File: src/rtl/fetch_sequencer.sv
// fetch_sequencer: owns the PC, addresses the combinational instruction
// memory, and registers the fetched word into the IF/ID stage register.
// Redirects (branch, jump) resolved in ID take effect on the next edge and
// leave exactly one bubble. Fetch stops once the PC passes the program end.
module fetch_sequencer #(
  parameter logic [31:0] RESET_PC   = 32'h0000_0000,
  parameter int          PROG_WORDS = 30
) (
  input  logic        clk,
  input  logic        rst_n,
  input  logic        stall,
  input  logic        branch_taken,
  input  logic [31:0] branch_target,
  input  logic        jump,
  input  logic [25:0] jump_index,
  output logic [31:0] imem_addr,
  input  logic [31:0] imem_instr,
  output logic [31:0] ifid_instr,
  output logic [31:0] ifid_pc4,
  output logic        ifid_valid,
  output logic        halted,
  output logic [15:0] fetch_count
);

  localparam logic [31:0] PROG_WORDS_W = 32'(PROG_WORDS);

  typedef enum logic [1:0] {
    START = 2'd0,
    RUN   = 2'd1,
    HALT  = 2'd2
  } state_t;

  state_t      state_reg, state_next;
  logic [31:0] pc_reg, pc_next;
  logic [31:0] instr_reg, instr_next;
  logic [31:0] pc4_reg, pc4_next;
  logic        valid_reg, valid_next;
  logic        halted_reg, halted_next;
  logic [15:0] count_reg, count_next;

  logic [31:0] pc_plus4;
  logic [31:0] jump_target;
  logic        past_end;
  logic        redirect;

  // Derived datapath values: sequential PC, jump target from the upper PC
  // bits of the instruction in ID, and the end-of-program test on word index.
  always_comb begin
    pc_plus4    = pc_reg + 32'd4;
    jump_target = {pc4_reg[31:28], jump_index, 2'b00};
    past_end    = ((pc_reg >> 2) >= PROG_WORDS_W);
    redirect    = branch_taken | jump;
  end

  // Next-state and next-register logic; everything holds unless a case
  // below says otherwise. Branch beats jump, and both beat stall.
  always_comb begin
    state_next = state_reg;
    pc_next    = pc_reg;
    instr_next = instr_reg;
    pc4_next   = pc4_reg;
    valid_next = valid_reg;
    count_next = count_reg;

    case (state_reg)
      START: begin
        state_next = RUN;
        instr_next = 32'h0000_0000;
        pc4_next   = 32'h0000_0000;
        valid_next = 1'b0;
      end

      RUN, HALT: begin
        if (redirect) begin
          // Redirect also revives a halted sequencer: the last fetched
          // instruction can still resolve in ID after fetch stopped.
          state_next = RUN;
          pc_next    = branch_taken ? branch_target : jump_target;
          instr_next = 32'h0000_0000;
          pc4_next   = 32'h0000_0000;
          valid_next = 1'b0;
        end else if (stall) begin
          // Hold everything.
        end else if (state_reg == HALT || past_end) begin
          state_next = HALT;
          instr_next = 32'h0000_0000;
          pc4_next   = 32'h0000_0000;
          valid_next = 1'b0;
        end else begin
          pc_next    = pc_plus4;
          instr_next = imem_instr;
          pc4_next   = pc_plus4;
          valid_next = 1'b1;
          count_next = (count_reg == 16'hFFFF) ? count_reg : count_reg + 16'd1;
        end
      end

      default: begin
        state_next = START;
        instr_next = 32'h0000_0000;
        pc4_next   = 32'h0000_0000;
        valid_next = 1'b0;
      end
    endcase

    halted_next = (state_next == HALT);
  end

  // State and datapath registers; reset drops everything immediately.
  always_ff @(posedge clk or negedge rst_n) begin
    if (!rst_n) begin
      state_reg  <= START;
      pc_reg     <= RESET_PC;
      instr_reg  <= 32'h0000_0000;
      pc4_reg    <= 32'h0000_0000;
      valid_reg  <= 1'b0;
      halted_reg <= 1'b0;
      count_reg  <= 16'h0000;
    end else begin
      state_reg  <= state_next;
      pc_reg     <= pc_next;
      instr_reg  <= instr_next;
      pc4_reg    <= pc4_next;
      valid_reg  <= valid_next;
      halted_reg <= halted_next;
      count_reg  <= count_next;
    end
  end

  assign imem_addr   = pc_reg;
  assign ifid_instr  = instr_reg;
  assign ifid_pc4    = pc4_reg;
  assign ifid_valid  = valid_reg;
  assign halted      = halted_reg;
  assign fetch_count = count_reg;

endmodule

File: config.mk
export PLATFORM = asap7
export DESIGN_NAME = fetch_sequencer
export DESIGN_NICKNAME = d
export VERILOG_FILES = /design/src/rtl/fetch_sequencer.sv
export SDC_FILE = /design/constraint.sdc
export NUM_CORES = 1
export LEC_CHECK = 0
export ABC_AREA = 1
export BUFFER_PORTS_ARGS = -buffer_cell BUFx2_ASAP7_75t_R
export CORE_MARGIN = 2
export CORE_UTILIZATION = 53
export CORNER = TC
export DETAILED_ROUTE_END_ITERATION = 10
export GPL_ROUTABILITY_DRIVEN = 1
export GPL_TIMING_DRIVEN = 0
export MAX_ROUTING_LAYER = M5
export PLACE_DENSITY = 0.95
export SYNTH_ARGS = -nofsm -noshare
export SYNTH_HDL_FRONTEND = slang
export SYNTH_SLANG_ARGS = --single-unit
export TNS_END_PERCENT = 10
File: constraint.sdc
# times in ps, capacitances in fF
create_clock -name clk -period 320 [get_ports clk]
set_clock_uncertainty 20 [all_clocks]
set_input_delay 32 -clock clk [delete_from_list [all_inputs] [get_ports clk]]
set_output_delay 32 -clock clk [all_outputs]
set_load 5 [all_outputs]
; After elaboration in Yosys (flattened, before gate mapping)
; Cells that the tools add are included.
[op_classes]
add_sub_neg = 2
n_eq_ne = 7
n_reduce_logical = 5
n_lt_le_gt_ge = 1
muxes = 20
bitwise = 5
[op_table]
columns = operator, n
row1 = two-way mux 32 bit, 12
row2 = "adder 32 x 3 -> 32 bit, second input constant", 1
row3 = ">= comparator 30 x 5 -> 1 bit, second input constant", 1
row4 = "adder 16 x 1 -> 16 bit, second input constant", 1
row5 = "== test 16 bit, second input constant", 1
row6 = two-way mux 2 bit, 3
row7 = AND reduction 5 bit, 1
row8 = "== test 2 bit, second input constant", 2
row9 = two-way mux 1 bit, 4
row10 = inverter 1 bit, 4
row11 = one-hot mux 2 bit (2 select lines), 1
row12 = "!= test 3 bit, second input constant", 1
row13 = AND reduction 3 bit, 1
row14 = "== test 2 x 1 -> 1 bit, second input constant", 1
row15 = zero test 2 bit, 1
row16 = "!= test 2 x 1 -> 1 bit, second input constant", 1
row17 = "!= test 2 bit, second input constant", 1
row18 = OR reduction 2 bit, 1
row19 = logical OR 1 bit, 1
row20 = bitwise OR 1 bit, 1
[totals]
inputBits = 95
output_inout_bits = 114
elab_cells = 47
register_bits = 116

; Longest topological paths before layout
; Gate-level depths: netlist (run 1).
[logic_depth]
ltp_word = 7
depth_mapped = 10
mapped_depth_nobuf = 9

; Worst setup path before layout (run 1)
; No wires, ideal clock.
[synth_timing]
kind = reg-to-reg
from = reg pc_reg[8] (netlist: imem_addr[8])
to = reg count_reg[7] (netlist: fetch_count[7])
n_path_buf = 1
slack_ps = 10.7
arrival_time_ps = 265.4
stages_incl_launch_ff = 11
path_cell_list = DFFASRHQNx1 NAND2x1 NOR2x1 NAND2x1 INVx1 NAND2x1 NOR2x1 NAND3x2 BUFx6f OAI21x1 NAND2x2
[synth_between]
elab_chain_len = 4
[synth_rtl]
columns = element, line
row1 = from (decl), 34  ; logic [31:0] pc_reg, pc_next;
row2 = from (signal assigned), 121  ; pc_reg <= pc_next;
row3 = >= comparator 30 x 5 -> 1 bit, 51  ; past_end = ((pc_reg >> 2) >= PROG_WORDS_W);
row4 = logical OR 1 bit, 84  ; end else if (state_reg == HALT || past_end) begin
row5 = inverter 1 bit (no line), n/a
row6 = AND reduction 5 bit (no line), n/a
row7 = to (signal assigned), 126  ; count_reg <= count_next;
row8 = to (decl), 39  ; logic [15:0] count_reg, count_next;
; No other way between the ends.
; A chain may end at the register's enable or synchronous reset.

==> qor.yml, run 1 <==
layout:
  nFillCells: 568
  drive_gt1_frac: 0.4923
  n_antenna_cell: 0
  area_growth_pct: 47.78
  final_nets: 1257
  fin_util: 0.7999
  stdcell_count: 1258
  final_area_sq_um: 124.5
synth:
  synth-seq-cells: 90
  yosys-top-cells-area: "DFFASRHQNx1 41%, INVx1 7.1%, OAI22x1 6.8%"
  yosysUniqueCellTypes: 37
  synth_area_sq_um: 84.21
  synthArstFlopShare: 1.000
  synth_cells: 627
  synthTopCellsByCount: "136 x INVx1, 90 x DFFASRHQNx1, 57 x NAND2x1"
  synth_ff_type: "DFFASRHQNx1"
  yosys.area.top_type_share: 0.4051
  synth.most_common_cell: "INVx1"
  ys_warn_count: 1
  netlist.top_cell.by_area: "DFFASRHQNx1"
  seq_area_frac_synth: 0.4051
  postSynthAreaPerCell_sq_um: 0.1343
floorplanning:
  die-area_sq_um: 275.7
  fp-row-count: 46
  coreArea_sq_um: 155.6
  die_h_um: 16.61
  initial_core_util: 0.5412
  die_w_um: 16.61
  ioPinCount: 209
clocking:
  cts_max_path_buffers: 2
  clk_latency_ps: 66
  cts_max_level: 3
  clkTransAtPathRegs_ps: 29
  cts_buffers: 9
  clock-sinks: 90
  cts_tree: "done"
  root_buffer: "BUFx4"
worst_hold_path:
  min_path_type: "in -> reg"
  holdPathStages: 5
  holdPathEnd: "imem_addr[2]$_DFFE_PN0P_"
  hold_path_startpoint: "branch_target[2]"
detailed_routing:
  via_per_inst: 6.189
  drt_first_pass_iters: 4
  routed-via-count: 7786
  post_drt_wl_per_cell_um: 2.056
  ant_nets: 0
  drt_iter0_markers: 134
  wl_um: 2586
  drc: 0
global_routing:
  grt_max_degree: 45
  grt_pass1_wl_um: 3881
  grt_pass1_vias: 7450
  grt_overflow: 0
  track_usage: 0.1426
critical_path:
  ff2ff_path_depth: 6
  required_ps: 346
  worstSetupPathType: "reg -> reg"
  worstPathArrival_ps: 342
  path_max_fanout: 10
  reg2reg_setup_slack_ps: 4
  critPathLaunchType: "register"
  r2r_end: "ifid_instr[19]$_DFFE_PN0P_"
  worstReg2RegStart: "halted$_DFF_PN0_"
  critical_path.endpoint_type: "register"
pwr:
  power_leakage_nw: 95.58
  power_density_nw_per_um2: 10500
  vdd_drop_max_mv: 4.444
placed_design:
  io_buffers: 182
  dp_hpwl_um: 1702
  postPlaceCellArea_sq_um: 106.0
  gp_congestion: 0.6089
  post-place-cells: 1016
timing:
  setup_viol: 0
  rsz0062_at_grt: "true"
  worstMarginPinSlew_ps: 70.95
  hold_viol: 0
  period_share: 0.9880
  period_needed_ps: 316.2
  fmax_ghz: 3.163
  slew_viol_final: 0
  holdWs_ps: 1.076
  slew_headroom: 0.7783
run:
  drv_cap: 0
run_status:
  status: "completed"
-- critical path, stage by stage (launching register included) --
cell and delay [ps]:
DFFASRHQNx1 73, XNOR2x2 50, INVx1 26, AND3x1 35, INVx1 23, BUFx3 40, OAI22x1 25
-- repair_timing --
item,4_1_cts,5_1_grt
setup buffers,5,24
hold buffers,196,2
pin swaps,4,4
endpoints found under the hold margin,111,1
resized for setup,2,3
setup endpoints to repair,71,60
-- area by class of cell --
cell class | count | area [sq um] | area share
clock buffer | 11 | 1.064 | 0.008552
timing repair buffer | 411 | 31.13 | 0.2501
tap | 92 | 2.683 | 0.02156
inverter | 144 | 6.430 | 0.05166
tie | 115 | 5.030 | 0.04042
clock inverter | 4 | 0.3499 | 0.002812
buffer | 49 | 4.184 | 0.03362
multi-input combinational | 342 | 39.47 | 0.3171
sequential | 90 | 34.12 | 0.2741
-- worst max-delay path by stage --
| stage | slack, ps | to | start |
|---|---|---|---|
| detailed placement | -12 | imem_addr[5]$_DFFE_PN0P_ | imem_addr[8]$_DFFE_PN0P_ |
| global route | -4 | ifid_instr[19]$_DFFE_PN0P_ | halted$_DFF_PN0_ |
| floorplan | 11 | fetch_count[7]$_DFFE_PN0P_ | imem_addr[8]$_DFFE_PN0P_ |
| finish | 4 | ifid_instr[19]$_DFFE_PN0P_ | halted$_DFF_PN0_ |
| global placement | -9 | imem_addr[5]$_DFFE_PN0P_ | imem_addr[8]$_DFFE_PN0P_ |
| CTS | -6 | fetch_count[14]$_DFFE_PN0P_ | fetch_count[0]$_DFFE_PN0P_ |
-- cell usage in the layout (no fill, tap or decap), types with 2 or more instances in the layout --
master	count
NOR2x2	6
AOI22x1	8
OAI22x1	39
NAND3x2	2
INVx3	3
INVx2	7
AOI221x1	2
NOR2x1	42
BUFx2	414
NAND3x1	3
BUFx4	9
AND3x1	9
OA21x2	21
TIEHIx1	90
BUFx3	41
BUFx24	2
DFFASRHQNx1	90
TIELOx1	25
AO22x1	2
AO21x1	19
AND2x2	15
NAND2x1	57
INVx1	136
AOI21x1	26
NAND2x2	25
XOR2x2	18
BUFx6f	3
OAI21x1	39
-- routing by layer --
metal | GRT usage | wire length [um]
M2 | 0.1924 | 745
M3 | 0.2456 | 1355
M4 | 0.04225 | 294
M5 | 0.05053 | 191
M6 | - | 0
M7 | - | 0
-- kinds of logic after synthesis --
| group | share of synthesized area |
|---|---|
| buffers and inverters | 0.1252 |
| AND/OR/NAND/NOR | 0.2020 |
| AO/OA/AOI/OAI | 0.2304 |
| flip-flops | 0.4051 |
| XOR/XNOR | 0.03618 |
| other | 0.001039 |
-- report_power, final --
group / switching [mW] / leakage (nW) / internal, mW
Clock: 0.115 / 1.62 / 0.0633
Sequential: 0.0569 / 14.0 / 0.326
Combinational: 0.463 / 79.9 / 0.282
-- per-stage QoR --
step / TNS [ps] / total power, mW / setup slack, ps
final: 0 / 1.307 / 3.849
after floorplan: 0 / 0.8821 / 10.72
after global routing: -8.187 / 1.351 / -3.700
after global placement: -152.9 / 1.021 / -9.151
after detailed placement: -440.6 / 1.031 / -12.15
after CTS: -52.27 / 1.259 / -6.140
No activity file was read; power rests on OpenSTA's default activity.
==> inputs of run 2 (changes only) <==
- CORE_UTILIZATION: 53 -> 45
- CTS_CLUSTER_DIAMETER: default -> 40
- PLACE_DENSITY: 0.95 -> 0.84
==> run 2 against run 1 <==
Compared with the run above:
- maximum frequency barely moved
- power is 0.23% higher
- via count fell by 4.4%
- combinational power decreased by 3%
- core utilization down 12 points
- cell count up 0.72%
==> qor.yml, run 2 (synthesized netlist as in run 1, its figures left out) <==
run_status:
  status: "completed"
pwr:
  power_density_nw_per_um2: 10480  # -0.26%
  power_leakage_nw: 96.71  # +1.2%
  vdd_drop_max_mv: 4.301  # -3.2%
  finalPower_mw: 1.310  # +0.23%
timing:
  holdWs_ps: 2.254  # +1.178 ps
  slew_viol_final: 0  # unchanged
  period_share: 0.9871  # about the same
  finalSetupTns_ps: 0  # unchanged
  hold_viol: 0  # unchanged
  rsz0062_at_grt: "true"
  period_needed_ps: 315.9  # -0.2918 ps
  setup_viol: 0  # unchanged
  fmax_ghz: 3.166  # about the same
  slew_headroom: 0.7700  # -0.008308
  worstMarginPinSlew_ps: 73.61  # +2.659 ps
critical_path:
  path_max_fanout: 10  # unchanged
  reg2reg_setup_slack_ps: 4  # about the same
  worstSetupPathType: "reg -> reg"
  worstPathArrival_ps: 342  # about the same
  cp-endpoint: "ifid_instr[25]$_DFFE_PN0P_"
  critPathLaunchType: "register"
  r2r_end: "ifid_instr[25]$_DFFE_PN0P_"
  required_ps: 346  # about the same
  worstReg2RegStart: "halted$_DFF_PN0_"
  ff2ff_path_depth: 6  # unchanged
  critical_path.endpoint_type: "register"
  crit_start: "halted$_DFF_PN0_"
layout:
  ff_latch_area_sq_um: 34.12  # unchanged
  stdcell_count: 1267  # +0.72%
  multi_input_area_sq_um: 39.53  # +0.15%
  final_area_sq_um: 125.1  # +0.49%
  drive_gt1_frac: 0.4927  # about the same
  nFillCells: 895  # +58%
  area_growth_pct: 48.51
  final_common_cell: "BUFx2"
  n_antenna_cell: 0  # unchanged
  final_nets: 1257  # unchanged
  layout_common_cells: "413 x BUFx2, 136 x INVx1, 90 x DFFASRHQNx1, 90 x TIEHIx1, 57 x NAND2x1"
worst_hold_path:
  min_path_type: "in -> reg"
  hold_path_startpoint: "branch_target[19]"
  holdPathStages: 5  # unchanged
detailed_routing:
  drc: 0  # unchanged
  routed-via-count: 7444  # -4.4%
  ant_nets: 0  # unchanged
  wl_um: 2366  # -8.5%
  via_per_inst: 5.875  # -5.1%
  post_drt_wl_per_cell_um: 1.867  # -9.2%
  drt_iter0_markers: 86  # -36%
  drt_first_pass_iters: 4  # unchanged
floorplanning:
  die_h_um: 17.68  # +6.5%
  die-area_sq_um: 312.6  # +13%
  die_w_um: 17.68  # +6.5%
  ioPinCount: 209  # unchanged
  coreArea_sq_um: 183.7  # +18%
  fp-row-count: 50  # +8.7%
  initial_core_util: 0.4584  # -0.08282
placed_design:
  io_buffers: 182  # unchanged
  dp_hpwl_um: 1722  # +1.2%
  post-place-cells: 1024  # +0.79%
  postPlaceCellArea_sq_um: 106.2  # +0.22%
  gp_congestion: 0.6047  # -0.69%
global_routing:
  grt_pass1_wl_um: 3667  # -5.5%
  track_usage: 0.1176  # -0.02504
  grt_max_degree: 44  # -2.2%
  grt_pass1_vias: 7109  # -4.6%
  grt_overflow: 0  # unchanged
clocking:
  cts_buffers: 9  # unchanged
  cts_tree: "done"
  clk_latency_ps: 66  # about the same
  cts_max_path_buffers: 2  # unchanged
  cts_max_level: 3  # unchanged
  root_buffer: "BUFx4"
  clkTransAtPathRegs_ps: 26  # -3 ps
  clock-sinks: 90  # unchanged
run:
  drv_cap: 0  # unchanged
-- run 2: power by group --
group / internal (mW) / switching, mW
registers: 0.326 / 0.0574
clock network: 0.0874 / 0.113
logic: 0.277 / 0.449
-- run 2: area by class of cell --
| class | count | share of cell area |
|---|---|---|
| Buffer | 49 | 0.03322 |
| Clock buffer | 13 | 0.01177 |
| Clock inverter | 3 | 0.001982 |
| Inverter | 144 | 0.05141 |
| Multi-Input combinational cell | 342 | 0.3160 |
| Sequential cell | 90 | 0.2728 |
| Tap cell | 100 | 0.02332 |
| Tie cell | 115 | 0.04022 |
| Timing Repair Buffer | 411 | 0.2492 |
-- run 2: worst min-delay path by stage --
stage,end
after floorplan,fetch_count[0]$_DFFE_PN0P_
after global placement,ifid_instr[5]$_DFFE_PN0P_
after detailed placement,ifid_instr[8]$_DFFE_PN0P_
after CTS,imem_addr[2]$_DFFE_PN0P_
after global routing,imem_addr[2]$_DFFE_PN0P_
final,imem_addr[19]$_DFFE_PN0P_
-- run 2: critical path, cell delays in order (launching register included) --
cell and delay, ps:
DFFASRHQNx1 73, XNOR2x2 49, INVx1 25, AND3x1 34, INVx1 21, BUFx2 47, OAI22x1 26
-- run 2: timing repair --
action / 4_1_cts / 5_1_grt
pin swaps: 9 / 7
gates resized for setup: 0 / 4
endpoints found under the hold margin: 112 / 0
hold buffers: 195 / 0
setup buffers: 2 / 30
endpoints found under the setup margin: 73 / 74
-- run 2: per-layer routing --
layer  GRT usage  routed length (um)  vias up
M1             -                   -     2878
M2        0.1734                 759     3907
M3        0.1927                1202      525
M4       0.03869                 265      134
M5       0.03413                 138        0
M6             -                   0        0
M7             -                   0        -
-- run 2: through the flow --
stage	setup slack, ps	util
final	4.140	0.6808
after global routing	-7.652	0.6808
after CTS	-7.845	0.6660
after detailed placement	-11.55	0.5783
after global placement	-8.500	0.5734
after floorplan	10.72	-
==> inputs of run 3 (changes only) <==
- SETUP_SLACK_MARGIN: default -> 20.0
==> run 3 against run 2 <==
Compared with the run above:
- worst hold slack better by 3.5 ps
- global-route usage up 0.40 points
- worst setup slack better by 9.3 ps
- cell count up 0.47%
- clock power down 10%
- core utilization up 0.59 points
- via count up 1.4%
- combinational power up 4.3%
- first-iteration DRC count up 45%
- sequential cell count unchanged
- largest power group unchanged
==> qor.yml, run 3 (synthesized netlist as in run 1, its figures left out) <==
clocking:
  root_buffer: "BUFx4"
  clk_latency_ps: 67  # about the same
  clock-sinks: 90  # unchanged
  cts_max_path_buffers: 2  # unchanged
  cts_tree: "done"
  cts_max_level: 3  # unchanged
  cts_buffers: 9  # unchanged
  clkTransAtPathRegs_ps: 30  # +4 ps
pwr:
  vdd_drop_max_mv: 4.536  # +5.5%
  finalPower_mw: 1.317  # +0.52%
  power_leakage_nw: 98.21  # +1.6%
  power_density_nw_per_um2: 10440  # -0.34%
critical_path:
  r2r_end: "fetch_count[0]$_DFFE_PN0P_"
  worstPathCellList: "NOR2x1 > BUFx3 > AO31x2 > NOR2x1 > NAND3x1 > NOR3x2 > BUFx6f > XOR2x2"
  path_buf_inv: 2  # -1
  reg2reg_setup_slack_ps: 13  # +9 ps
  crit_start: "imem_addr[5]$_DFFE_PN0P_"
  critPathLaunchType: "register"
  required_ps: 350  # +4 ps
  ff2ff_path_depth: 8  # +2
  cpLargestDelayFamily: "simple AND/OR/NAND/NOR gates"
  worstReg2RegStart: "imem_addr[5]$_DFFE_PN0P_"
  critical_path.endpoint_type: "register"
  path_common_cell: "NOR2x1"
  worstSetupPathType: "reg -> reg"
  worstPathArrival_ps: 337  # -5 ps
  cpPeakStageDelay_ps: 82  # +9 ps
  slowest_stage: "DFFASRHQNx1"
  worst-path-stages: 8  # +2
  path_max_fanout: 5  # -5
global_routing:
  grt_pass1_vias: 7334  # +3.2%
  grt_max_degree: 45  # +2.3%
  track_usage: 0.1216  # +0.004042
  grt_overflow: 0  # unchanged
  grt_pass1_wl_um: 3765  # +2.7%
layout:
  fin_util: 0.6867  # +0.005873
  final_common_cell: "BUFx2"
  drive_gt1_frac: 0.4979  # +0.005152
  layout_common_cells: "416 x BUFx2, 136 x INVx1, 90 x DFFASRHQNx1, 90 x TIEHIx1, 56 x NAND2x1"
  multi_input_area_sq_um: 39.66  # +0.33%
  final_area_sq_um: 126.1  # +0.86%
  ff_latch_area_sq_um: 34.12  # unchanged
  area_growth_pct: 49.79
  nFillCells: 848  # -5.3%
  final_nets: 1264  # +0.56%
  n_antenna_cell: 0  # unchanged
  stdcell_count: 1273  # +0.47%
detailed_routing:
  drc: 0  # unchanged
  via_per_inst: 5.932  # +0.96%
  routed-via-count: 7551  # +1.4%
  wl_um: 2432  # +2.8%
  drt_iter0_markers: 125  # +45%
  post_drt_wl_per_cell_um: 1.910  # +2.3%
  drt_first_pass_iters: 4  # unchanged
  ant_nets: 0  # unchanged
timing:
  holdWs_ps: 5.761  # +3.507 ps
  period_share: 0.9581  # -0.02894
  finalSetupTns_ps: 0  # unchanged
  setup_viol: 0  # unchanged
  period_needed_ps: 306.6  # -9.262 ps
  fmax_ghz: 3.262  # +3.0%
  hold_viol: 0  # unchanged
  slew_viol_final: 0  # unchanged
  rsz0062_at_grt: "true"
  slew_headroom: 0.7917  # +0.02174
  worstMarginPinSlew_ps: 66.65  # -6.958 ps
  setup_ws_ps: 13.40  # +9.262 ps
floorplanning:
  coreArea_sq_um: 183.7  # unchanged
  ioPinCount: 209  # unchanged
  initial_core_util: 0.4584  # unchanged
  die_w_um: 17.68  # unchanged
  die-area_sq_um: 312.6  # unchanged
  die_h_um: 17.68  # unchanged
  fp-row-count: 50  # unchanged
run_status:
  status: "completed"
worst_hold_path:
  min_path_type: "in -> reg"
  hold_path_startpoint: "branch_target[20]"
  holdPathEnd: "imem_addr[20]$_DFFE_PN0P_"
  holdPathStages: 5  # unchanged
placed_design:
  gp_congestion: 0.6060  # +0.21%
  post-place-cells: 1024  # unchanged
  io_buffers: 182  # unchanged
  pre_cts_ws_ps: -14.04  # -2.492 ps
  dp_hpwl_um: 1712  # -0.56%
  postPlaceCellArea_sq_um: 106.2  # about the same
run:
  drv_cap: 0  # unchanged
-- run 3: cell count changes in the layout (fill, tap and decap cells not counted), moves of 2 or more --
cell	change
BUFx6f	+8
BUFx3	-6
BUFx2	+3
INVx4	+3
BUFx10	-2
-- run 3: worst max-delay path by stage --
stage | slack (ps) | endpoint
after floorplan | 12 | fetch_count[7]$_DFFE_PN0P_
final | 13 | fetch_count[0]$_DFFE_PN0P_
after global placement | -6 | imem_addr[7]$_DFFE_PN0P_
after global routing | 4 | fetch_count[0]$_DFFE_PN0P_
after CTS | 17 | imem_addr[5]$_DFFE_PN0P_
after detailed placement | -14 | imem_addr[5]$_DFFE_PN0P_
-- run 3: repair_timing --
action,CTS,global route
endpoints found under the setup margin,81,84
hold buffers,200,0
endpoints found under the hold margin,156,0
gates resized for setup,22,2
pin swaps,11,12
cloned,2,0
setup buffers,29,3
-- run 3: area by class of cell --
type	count	area share
well taps	100	0.02312
repair buffers	418	0.2527
tie cells	115	0.03988
plain buffers	49	0.03537
flip-flops and latches	90	0.2705
clock inverters	6	0.005663
clock buffers	9	0.007282
inverters	144	0.05120
multi-input cells	342	0.3144
-- run 3: tightest hold or removal path, delay by kind of cell --
kind	cells	cell delay, ps
compound gates	2	31
simple gates	1	13
buf+inv	2	32
-- run 3: routing by layer --
layer  GRT usage  vias up  wire length [um]
M6             -        0                 0
M2        0.1768     4006               774
M4       0.03808      132               274
M1             -     2891                 -
M7             -        -                 0
M3        0.2060      522              1257
M5       0.03123        0               125
-- run 3: power by group --
| part | leakage, nW | internal, mW | switching, mW |
|---|---|---|---|
| sequential | 14.0 | 0.326 | 0.0528 |
| clock | 1.65 | 0.0602 | 0.121 |
| combinational | 82.5 | 0.293 | 0.464 |
